## config.mk

```make
export PLATFORM = asap7
export DESIGN_NAME = parallel_descrambler
export DESIGN_NICKNAME = d
export VERILOG_FILES = /design/src/rtl/parallel_descrambler.sv
export SDC_FILE = /design/constraint.sdc
export NUM_CORES = 1
export LEC_CHECK = 0
export ABC_AREA = 1
export CAP_MARGIN = 20
export CORE_UTILIZATION = 30
export CORNER = TC
export DETAILED_ROUTE_END_ITERATION = 16
export DONT_BUFFER_PORTS = 1
export MAX_ROUTING_LAYER = M5
export PLACE_DENSITY_LB_ADDON = 0.08
export SLEW_MARGIN = 10
export SYNTH_ARGS = -nofsm -noshare
export SYNTH_HDL_FRONTEND = slang
export SYNTH_SLANG_ARGS = --single-unit
export TNS_END_PERCENT = 100
```

## constraint.sdc

```tcl
# times in ps, capacitances in fF
create_clock -name Clock -period 785 [get_ports Clock]
set_input_delay 157 -clock Clock [delete_from_list [all_inputs] [get_ports Clock]]
set_output_delay 157 -clock Clock [all_outputs]
set_load 1 [all_outputs]
```

## src/rtl/parallel_descrambler.sv

```systemverilog
`default_nettype none
// ============================================================================
// parallel_descrambler : WIDTH-bit-per-beat x^7+x^4+1 descrambler, seed taken
//                        from the SERVICE field (SYNC_EN=1) or preset (SYNC_EN=0)
// Revision 1.0
// ============================================================================
module parallel_descrambler #(
   parameter int         WIDTH   = 1,
   parameter bit         SYNC_EN = 1'b1,
   parameter logic [6:0] SEED    = 7'b1111111
) (
   input  logic             Clock,
   input  logic             Reset,
   input  logic             InValid,
   input  logic [WIDTH-1:0] Input,
   input  logic             FrameStart,
   input  logic             Bypass,
   output logic             OutValid,
   output logic [WIDTH-1:0] Output,
   output logic [6:0]       SeedOut,
   output logic             SeedValid,
   output logic             SeedError
);

   typedef enum logic [1:0] {
      ST_IDLE = 2'd0,
      ST_SYNC = 2'd1,
      ST_RUN  = 2'd2
   } state_t;

   localparam logic [6:0] c_lfsr_init = 7'b1111111;
   localparam logic [4:0] c_cnt_max   = 5'd16;

   state_t             r_state;
   logic [6:0]         r_lfsr;
   logic [4:0]         r_cnt;
   logic               r_out_valid;
   logic [WIDTH-1:0]   r_data;
   logic [6:0]         r_seed_out;
   logic               r_seed_valid;
   logic               r_seed_error;

   state_t             w_state;
   logic [6:0]         w_lfsr;
   logic [4:0]         w_cnt;
   logic               w_err;
   logic [WIDTH-1:0]   w_data;
   logic               w_seed_hit;
   logic [6:0]         w_seed;
   logic               w_f;

   // Whole beat is walked bit by bit; the state may change from SYNC to RUN
   // part-way through, so later bits of the same beat are descrambled.
   always_comb begin
      w_state    = r_state;
      w_lfsr     = r_lfsr;
      w_cnt      = r_cnt;
      w_err      = r_seed_error;
      w_data     = '0;
      w_seed_hit = 1'b0;
      w_seed     = r_seed_out;
      w_f        = 1'b0;
      if (FrameStart) begin
         w_cnt = '0;
         w_err = 1'b0;
         if (SYNC_EN) begin
            w_state = ST_SYNC;
         end else begin
            w_state = ST_RUN;
            w_lfsr  = SEED;
         end
      end
      for (int i = 0; i < WIDTH; i++) begin
         case (w_state)
            ST_SYNC: begin
               w_lfsr    = {w_lfsr[5:0], Input[i]};
               w_data[i] = 1'b0;
               w_cnt     = (w_cnt == c_cnt_max) ? c_cnt_max : w_cnt + 5'd1;
               if (w_cnt == 5'd7) begin
                  w_state    = ST_RUN;
                  w_seed_hit = 1'b1;
                  w_seed     = w_lfsr;
               end
            end
            ST_RUN: begin
               w_f       = w_lfsr[6] ^ w_lfsr[3];
               w_data[i] = Input[i] ^ w_f;
               if (w_data[i] && (w_cnt >= 5'd7) && (w_cnt <= 5'd15)) begin
                  w_err = 1'b1;
               end
               w_lfsr = {w_lfsr[5:0], w_f};
               w_cnt  = (w_cnt == c_cnt_max) ? c_cnt_max : w_cnt + 5'd1;
            end
            default: begin
               w_data[i] = Input[i];
            end
         endcase
      end
   end

   always_ff @(posedge Clock) begin
      if (!Reset) begin
         r_state      <= ST_IDLE;
         r_lfsr       <= c_lfsr_init;
         r_cnt        <= '0;
         r_out_valid  <= 1'b0;
         r_data       <= '0;
         r_seed_out   <= '0;
         r_seed_valid <= 1'b0;
         r_seed_error <= 1'b0;
      end else begin
         r_seed_valid <= 1'b0;
         r_out_valid  <= InValid;
         if (InValid && Bypass) begin
            r_data <= Input;
         end else if (InValid) begin
            r_state      <= w_state;
            r_lfsr       <= w_lfsr;
            r_cnt        <= w_cnt;
            r_data       <= w_data;
            r_seed_error <= w_err;
            if (w_seed_hit) begin
               r_seed_out   <= w_seed;
               r_seed_valid <= 1'b1;
            end
         end
      end
   end

   assign OutValid  = r_out_valid;
   assign Output    = r_data;
   assign SeedOut   = r_seed_out;
   assign SeedValid = r_seed_valid;
   assign SeedError = r_seed_error;

endmodule
`default_nettype wire

```

After elaboration in Yosys (flattened, before gate mapping)
Cells that the tools add are included.

Reductions and logical operators: 10. Magnitude comparators: 2. Equal/unequal tests: 4. Add/sub/neg operators: 1. Bitwise gates (word level): 5. Mux-type cells: 16.

Operators with widths (number): 2-to-1 mux 5 bit (3); one-hot mux 7 bit (2 select lines) (1); 2-to-1 mux 1 bit (8); 2-to-1 mux 2 bit (3); adder 5 x 1 -> 5 bit, second input constant (1); equality test 5 x 3 -> 1 bit, second input constant (1); equality test 5 bit, second input constant (1); >= comparator 5 x 3 -> 1 bit, second input constant (1); <= comparator 5 x 4 -> 1 bit, second input constant (1); AND reduction 5 bit (1); nonzero test 2 bit (2); logical AND 1 bit (3); inverter 1 bit (3); AND reduction 3 bit (1); OR reduction 3 bit (1); equality test 2 x 1 -> 1 bit, second input constant (1); equality test 2 bit, second input constant (1); one-hot mux 1 bit (2 select lines) (1); AND reduction 2 bit (1); OR reduction 2 bit (1); bitwise XOR 1 bit (2).

Output and inout port bits: 11. Input bits: 6. Bits in registers: 25. Logic and storage cells: 46.

Longest topological paths before layout
Gate-level depths: netlist (run 1).

Word-level depth: 7. Gate-level depth with buffers: 9. Gate-level depth less buffers: 9.

Worst setup path after synthesis (run 1)
Ideal clock, no wire load.

Kind: input to register. Start: input port FrameStart. End: register r_state[0]. Data arrival time: 324.9 ps. Library setup time: 19.2 ps. Cell stages on the path: 9. Path slack: 440.9 ps. Path buffers: 2. Required time: 765.8 ps. Cells stage by stage: BUFx12f NOR2x2 NAND3x2 NOR2x1 NAND2x1 AOI21x1 BUFx6f NAND2x2 AND3x4.

Cells in the longest elaborated chain, start to end: 6. Elaborated cells between the ends (all ways): 9. Classes of those cells: 1 x add/sub; 3 x eq/ne; 5 x mux.

RTL lines: start: declaration (line 16) `input logic FrameStart,`; 2-to-1 mux 5 bit (line 63) `if (FrameStart) begin`; adder 5 x 1 -> 5 bit or equality test 5 bit (tied branches) (line 78) `w_cnt = (w_cnt == c_cnt_max) ? c_cnt_max : w_cnt + 5'd1;`; 2-to-1 mux 5 bit (line 78); equality test 5 x 3 -> 1 bit (line 79) `if (w_cnt == 5'd7) begin`; 2-to-1 mux 2 bit (line 79); 2-to-1 mux 2 bit * (line 74) `case (w_state)`; end signal: assignment (line 117) `r_state <= w_state;`; end: declaration (line 34) `state_t r_state;`.

Every way passes the cells marked *; elsewhere a longest branch is shown, timed or not. A chain may end at the register's enable or synchronous reset.

Worst setup path in the final report (run 1)
Start: input port InValid. End: register r_state[0].

Cells in the longest elaborated chain, start to end: 3.

RTL lines: start: declaration (line 14) `input logic InValid,`; logical AND 1 bit (line 114) `if (InValid && Bypass) begin`; inverter 1 bit (no line); AND reduction 2 bit (no line) *.

Marked as above.

==> metrics, run 1 <==
final slew viol count 0; Root Driver BUFx2; initial DRC count 17; Relative slew margins 0.4954; worst setup slack after layout 486.6 ps; I/O Pins 17; reg2reg setup slack 493 ps; Sw Share 0.2569; Clk pwr share 0.357; Hold WC Path Type reg2reg; Max Cap Violations 0; Max FO, Critical Path 9; post-place instance area 23.39 um^2; Layout Nets 180; Total GRT Usage 0.05816; Port-buffer cells 0; Crit path arrival time 340 ps; # DRC 0; most frequent cells in the layout INVx1, DFFHQNx1, AO21x1; placed cell count 231; GRT Residual Overflow 0; CTS hold repair buffers 0; Die H 10.59 um; RSZ-0062 raised after global routing false; die span in x 10.59 um; Fmax achieved 3.351 GHz; PwrDens 3379 mW/mm^2; layout cell share with drive strength beyond 1 0.2717; detailed-router iteration count before antenna repair 2; vias per cell 5.600; post-layout instance area 24.04 um^2; Final Util 0.3367; Worst Reg-to-Reg Cells 7; post-synth cell types 26; Reg power frac 0.496; Synth Register Bits 25; Synth area leader DFFHQNx1; CTS tree done; beginning of the critical path InValid; status finished clean; Lkg Pwr 19.68 nW; post-cts gate resize count 0; number of buffers created by CTS 3; startpoint types primary input; worst r2r src r_cnt[0]; HPWL after detailed placement 302.2 um; core area 71.41 um^2; crit path to r_state[0]; ANT cells 0; via count 1316; Sum Neg Setup Slack 0 ps; combinational fraction of design power 0.147; most area-consuming cells after synthesis DFFHQNx1, AO21x1, AOI21x1; NetSw 20.88 uW; first-pass GRT wire length 619 um; top cell type's share of synthesized area 0.3294; Avg Inst Size Synth 0.1279 um^2; Layout area overhead 8.632%; insertion delay to the later sink of the worst-skew pair 52 ps; Routed Antenna Nets 0; Design Power 81.25 uW; worst slew pin tran 161.5 ps; htree depth 1; Seq/Total Area, Yosys 0.3294; final hold viol count 0; Clock transition at path regs 47 ps; clk buf depth 2; synth warn 1; die footprint 112.1 um^2; pre-CTS WS 424.3 ps; Placer Congestion 0.5266; critical path class in2reg; Initial Util 0.3099; row cnt 31; Synth Instances 173; Setup violations, final 0; clk sinks 25; Peak VDD IR 1069 uV; final worst path period share 0.3801; postcts setup bufs 0; Filler Cell Count 345; FF-to-FF End r_state[0]; Synthesized Nets 179; final cell count without fillers 235; Crit. End Element flop; Mapped Area 22.13 um^2; commonest non-fill, non-tap cell in the layout INVx1; Worst Skew 4.344 ps; largest net degree at the start of global routing 18; WL/cell 1.604 um; Worst EP required 826 ps; WHS 52.18 ps; final wirelength 377 um; vias in the first global route 1217; min-delay src r_lfsr[6]; Internal Power 60.35 uW; final worst path period need 298.4 ps
## Yosys cell counts (all sizes together)
| cell type | n |
|---|---|
| AND2 | 8 |
| AND3 | 2 |
| AO21 | 20 |
| AOI21 | 13 |
| BUF | 4 |
| DFFHQN | 25 |
| INV | 35 |
| NAND2 | 7 |
| NAND3 | 9 |
| NOR2 | 18 |
| NOR3 | 2 |
| OA21 | 11 |
| OA211 | 2 |
| OAI21 | 10 |
| OR3 | 2 |
| XNOR2 | 1 |
| XOR2 | 4 |
## power groups by stage
stage	clock network (mW)	logic (mW)	registers (mW)
after global placement	0	0.0119	0.0420
after floorplan	0	0.0122	0.0419
after CTS	0.0297	0.0120	0.0403
after detailed placement	0	0.0120	0.0420
final	0.0290	0.0119	0.0403
after global routing	0.0306	0.0126	0.0404
## worst max-delay path, stage by stage
cell	delay (ps)
INVx2	7
NOR2x2	21
INVx5	20
NOR2x1	19
NAND2x2	21
NOR3x2	31
NAND2x2	30
AND3x4	31
## routing by layer
metal,track usage,up-vias,routed length [um]
M3,0.07766,54,163
M2,0.1100,701,174
M1,-,548,-
M5,0.01435,0,8
M7,-,-,0
M6,-,0,0
M4,0.01742,13,30
## registers in the layout (all words and copies together), names as in the netlist
name	count
SeedError	1
OutValid	1
SeedValid	1
r_cnt	5
Output	1
r_lfsr	7
r_state	2
SeedOut	7
## final cells by class
class	instances	area, um^2	area share
flip-flops and latches	25	7.290	0.3032
multi-input cells	109	12.64	0.5258
clock buffers	4	0.6561	0.02729
well taps	62	1.808	0.07520
inverters	35	1.648	0.06853
## worst min-delay path by stage
stage	end	cells after the start
2_1_floorplan	r_lfsr[6]	1
3_3_place_gp	r_lfsr[6]	1
3_5_place_dp	r_lfsr[6]	1
4_1_cts	r_lfsr[6]	1
5_1_grt	r_lfsr[6]	1
6_report	r_lfsr[6]	1
## kinds of logic after synthesis
family / after synthesis / share of synthesized area
AOI/OAI and AO/OA: 56 / 0.2615
xor gates and xnor gates: 5 / 0.03689
buffers and inverters: 39 / 0.09947
DFF: 25 / 0.3294
and+or+nand+nor: 48 / 0.2727
Note: power is estimated with default switching activity, not from simulation.
==> run 2, diff against run 1 <==
clock period = 290 ps   (was 785 ps; I/O delays follow)
==> metrics, run 2 (synthesis gave the netlist of run 1 again) <==
initial DRC count 15 (-2); M2 Usage GRT 0.1076 (-0.002471); CTS hold repair buffers 2 (+2); M3 Use GR 0.07485 (-0.002803); Fmax achieved 3.738 GHz; clk sinks 25 (unchanged); final cell count without fillers 241 (+2.6%); Routed Antenna Nets 0 (unchanged); CP Cell Sequence INVx1, NAND3x2, XOR2x1, AOI21x1, BUFx3, NAND3x1, AOI21x1; Setup violations, final 0 (unchanged); Sw Share 0.2593 (+0.002390); combinational fraction of design power 0.151 (+0.004); most frequent cells in the layout INVx1, DFFHQNx1, AO21x1; GR peak layer M2; Layout area overhead 10.87%; first-pass GRT wire length 607 um (-1.9%); status finished clean; htree depth 1 (unchanged); final worst path period share 0.9226; startpoint types flop; Worst EP required 327 ps (-499 ps); I/O Pins 17 (unchanged); die footprint 112.1 um^2 (unchanged); Root Driver BUFx2; Largest delay share family, worst path flip-flops; Placer Congestion 0.5380 (+2.2%); worst slew pin tran 96.38 ps (-65.10 ps); core area 71.41 um^2 (unchanged); M4 usage in global routing 0.01669 (-0.0007257); clk buf depth 2 (unchanged); final wirelength 365 um (-3.2%); post-layout instance area 24.54 um^2 (+2.1%); vias in the first global route 1253 (+3.0%); final hold viol count 0 (unchanged); CTS tree done; Max FO, Critical Path 7 (-2); postcts setup bufs 0 (unchanged); WL/cell 1.515 um (-5.6%); Initial Util 0.3099 (unchanged); Clk pwr share 0.358 (about the same); PwrDens 9058 mW/mm^2 (+170%); critical path class reg2reg; row cnt 31 (unchanged); HPWL after detailed placement 291.8 um (-3.4%); GRT Residual Overflow 0 (unchanged); Design Power 222.3 uW (+170%); Total GRT Usage 0.05627 (-0.001892); RSZ-0062 raised after global routing false; post-cts gate resize count 0 (unchanged); ANT cells 0 (unchanged); Clock transition at path regs 48 ps (about the same); # DRC 0 (unchanged); Critical-path top delay cell DFFHQNx1; Lkg Pwr 20.38 nW (+3.6%); CP max stage delay 83 ps (+52 ps); Final Util 0.3436 (+0.006942); Reg power frac 0.491 (-0.005); WP buf/inv 2 (unchanged); detailed-router iteration count before antenna repair 2 (unchanged); Worst path most repeated cell AOI21x1; commonest non-fill, non-tap cell in the layout INVx1; largest net degree at the start of global routing 16 (-2); via count 1357 (+3.1%); die span in x 10.59 um (unchanged); Crit. End Element flop; Worst Skew 4.854 ps (+0.5095 ps); final worst path period need 267.5 ps; insertion delay to the later sink of the worst-skew pair 53 ps (about the same); Internal Power 164.6 uW (+170%); Die H 10.59 um (unchanged); Port-buffer cells 0 (unchanged); post-place instance area 23.74 um^2 (+1.5%); placed cell count 235 (+1.7%); final slew viol count 0 (unchanged); number of buffers created by CTS 3 (unchanged); Sum Neg Setup Slack 0 ps (unchanged); Crit path arrival time 305 ps (-35 ps); Max Cap Violations 0 (unchanged); layout cell share with drive strength beyond 1 0.2961 (+0.02441); vias per cell 5.631 (+0.55%); Relative slew margins 0.6988 (+0.2034); Layout Nets 186 (+3.3%); Peak VDD IR 2009 uV (+88%); NetSw 57.64 uW (+180%); Hold WC Path Type in2reg
## run 2: cell count changes in the layout (fill, tap and decap cells not counted)
cell / delta
BUFx3: +4
BUFx2: +2
## run 2: cell type report
class	instances	area (um^2)
multi-input cells	109	12.64
fillers	332	46.87
clock buffers	4	0.6561
inverters	35	1.648
repair buffers	6	0.4957
well taps	62	1.808
flip-flops and latches	25	7.290
## run 2: power groups by stage
stage | sequential (mW) | combinational, mW | clock [mW]
floorplan | 0.113 | 0.0330 | 0
global placement | 0.114 | 0.0333 | 0
detailed placement | 0.114 | 0.0332 | 0
CTS | 0.109 | 0.0339 | 0.0810
global route | 0.109 | 0.0355 | 0.0829
finish | 0.109 | 0.0336 | 0.0796
## run 2: path summary, 6_finish.rpt
path | from | cells after the start | end | slack (ps)
worst max-delay path | r_cnt[1] | 7 | SeedOut[6] | 22
worst min-delay path | Reset | 1 | r_state[0] | 6
worst max register to register | r_cnt[1] | 7 | SeedOut[6] | 22
worst min register to register | r_lfsr[6] | 1 | r_lfsr[6] | 52
## run 2: metrics by stage
stage | hold slack [ps] | setup slack, ps
5_1_grt | 3.687 | 12.31
3_5_place_dp | 53.83 | 28.60
4_1_cts | 4.930 | 21.03
2_1_floorplan | 51.87 | 30.64
3_3_place_gp | 53.19 | 29.69
6_report | 6.071 | 22.45
## run 2: layer usage
layer / up-vias / part of all wire / wire length, um
M1: 560 / - / -
M2: 741 / 0.48 / 174
M3: 47 / 0.42 / 154
M4: 9 / 0.074 / 27
M5: 0 / 0.022 / 8
M6: 0 / 0 / 0
M7: - / 0 / 0
## run 2: worst reg2reg max path: stages (launching register included)
cell	delay [ps]
DFFHQNx1	83
INVx1	34
NAND3x2	21
XOR2x1	29
AOI21x1	22
BUFx3	35
NAND3x1	15
AOI21x1	13
==> run 3, diff against run 2 <==
CORE_MARGIN = 3   (was unset)
==> metrics, run 3 (synthesis gave the netlist of run 1 again) <==
Layout area overhead 10.61%; number of buffers created by CTS 3 (unchanged); layout cell share with drive strength beyond 1 0.2961 (unchanged); core area 69.11 um^2 (-3.2%); PwrDens 9101 mW/mm^2 (+0.47%); # DRC 0 (unchanged); post-cts gate resize count 0 (unchanged); final hold viol count 0 (unchanged); Relative slew margins 0.7183 (+0.01943); CP Cell Sequence INVx1, NAND3x2, XOR2x1, AOI21x1, BUFx3, NAND3x1, AOI21x1; htree depth 1 (unchanged); final worst path period need 267.8 ps (+0.2644 ps); Die H 14.59 um (+38%); CTS tree done; critical path class reg2reg; final worst path period share 0.9235 (about the same); status finished clean; WL/cell 1.753 um (+16%); Crit. End Element flop; ANT cells 0 (unchanged); vias per cell 5.640 (+0.17%); Crit path arrival time 307 ps (+2 ps); HPWL after detailed placement 338.2 um (+16%); pre-CTS WS 27.95 ps (-0.6458 ps); worst slew pin tran 90.16 ps (-6.219 ps); postcts setup bufs 0 (unchanged); Sw Share 0.2611 (+0.001758); Clk pwr share 0.359 (about the same); Setup violations, final 0 (unchanged); Port-buffer cells 0 (unchanged); Routed Antenna Nets 0 (unchanged); RSZ-0062 raised after global routing false; GRT Residual Overflow 0 (unchanged); NetSw 58.17 uW (+0.91%); placed cell count 233 (-0.85%); Internal Power 164.6 uW (about the same); Worst EP required 329 ps (+2 ps); final slew viol count 0 (unchanged); vias in the first global route 1271 (+1.4%); final cell count without fillers 239 (-0.83%); insertion delay to the later sink of the worst-skew pair 53 ps (about the same); FF+latch area 7.290 um^2 (unchanged); combinational fraction of design power 0.151 (about the same); startpoint types flop; Sum Neg Setup Slack 0 ps (unchanged); most frequent cells in the layout INVx1, DFFHQNx1, AO21x1; Max FO, Critical Path 7 (unchanged); initial DRC count 31 (+16); Lkg Pwr 20.38 nW (unchanged); Placer Congestion 0.5434 (+1.0%); first-pass GRT wire length 664 um (+9.4%); Filler Cell Count 329 (-0.90%); Max Cap Violations 0 (unchanged); Peak VDD IR 2365 uV (+18%); row cnt 30 (-3.2%); worst setup slack after layout 22.19 ps (-0.2644 ps); die span in x 14.59 um (+38%); Hold WC Path Type in2reg; WP buf/inv 2 (unchanged); clk buf depth 2 (unchanged); Fmax achieved 3.734 GHz (about the same); Largest delay share family, worst path flip-flops; footprint of the multi-input gates 12.64 um^2 (unchanged); clk sinks 25 (unchanged); via count 1348 (-0.66%); Total GRT Usage 0.03216 (-0.02411); largest net degree at the start of global routing 16 (unchanged); die footprint 212.8 um^2 (+90%); Critical-path top delay cell DFFHQNx1; commonest non-fill, non-tap cell in the layout INVx1; Final Util 0.3542 (+0.01061); Clock transition at path regs 49 ps (about the same); Layout Nets 186 (unchanged); Worst path most repeated cell AOI21x1; I/O Pins 17 (unchanged); Initial Util 0.3202 (+0.01033); detailed-router iteration count before antenna repair 4 (+2); CP max stage delay 82 ps (about the same); final wirelength 419 um (+15%); Reg power frac 0.489 (-0.002); Root Driver BUFx2; Worst Skew 4.666 ps (-0.1880 ps)
run 3: cell counts in the layout (fill, tap and decap cells not counted):
No cell type changed its count.
run 3: layer usage:
metal,vias to the layer above,track usage,wire length (um)
M1,559,-,-
M2,729,0.05665,186
M3,54,0.04055,169
M4,6,0.01907,57
M5,0,0.005642,5
M6,0,-,0
M7,-,-,0
run 3: final cells by class:
type	instances	area share
repair buffers	6	0.02025
multi-input cells	109	0.5164
inverters	35	0.06730
flip-flops and latches	25	0.2978
clock buffers	4	0.02680
well taps	60	0.07147
run 3: worst register-to-register path, delay by kind of cell, from the launching register on:
family	cells	stage delay, ps
flops	1	82
buf+inv	2	69
simple gates	2	37
compound gates	2	36
xor+xnor	1	30
run 3: power by group through the flow:
stage	Combinational (mW)	Clock, mW	Sequential [mW]
after floorplan	0.0330	0	0.113
after global placement	0.0332	0	0.114
after detailed placement	0.0334	0	0.114
after CTS	0.0341	0.0815	0.109
after global routing	0.0358	0.0839	0.109
final	0.0337	0.0800	0.109
run 3: worst paths after layout:
kind	cells past startpoint	start	to	slack, ps
setup / recovery	7	r_cnt[1]	SeedOut[5]	22
setup reg to reg	7	r_cnt[1]	SeedOut[5]	22
hold / removal	2	Reset	r_lfsr[6]	5
hold reg to reg	1	r_lfsr[6]	r_lfsr[6]	51
run 3: through the flow:
step / hold slack (ps) / power [mW] / cell area [um^2]
global route: 1.735 / 0.2290 / 24.48
global placement: 53.14 / 0.1468 / 23.68
detailed placement: 53.88 / 0.1471 / 23.68
finish: 5.154 / 0.2228 / 24.48
floorplan: 51.87 / 0.1464 / 22.13
CTS: 3.704 / 0.2247 / 24.48
run 3: repair_timing:
action | in CTS | in global routing
setup endpoints to repair | 0 | 0
hold buffers | 2 | 0
hold endpoints to repair | 3 | 0
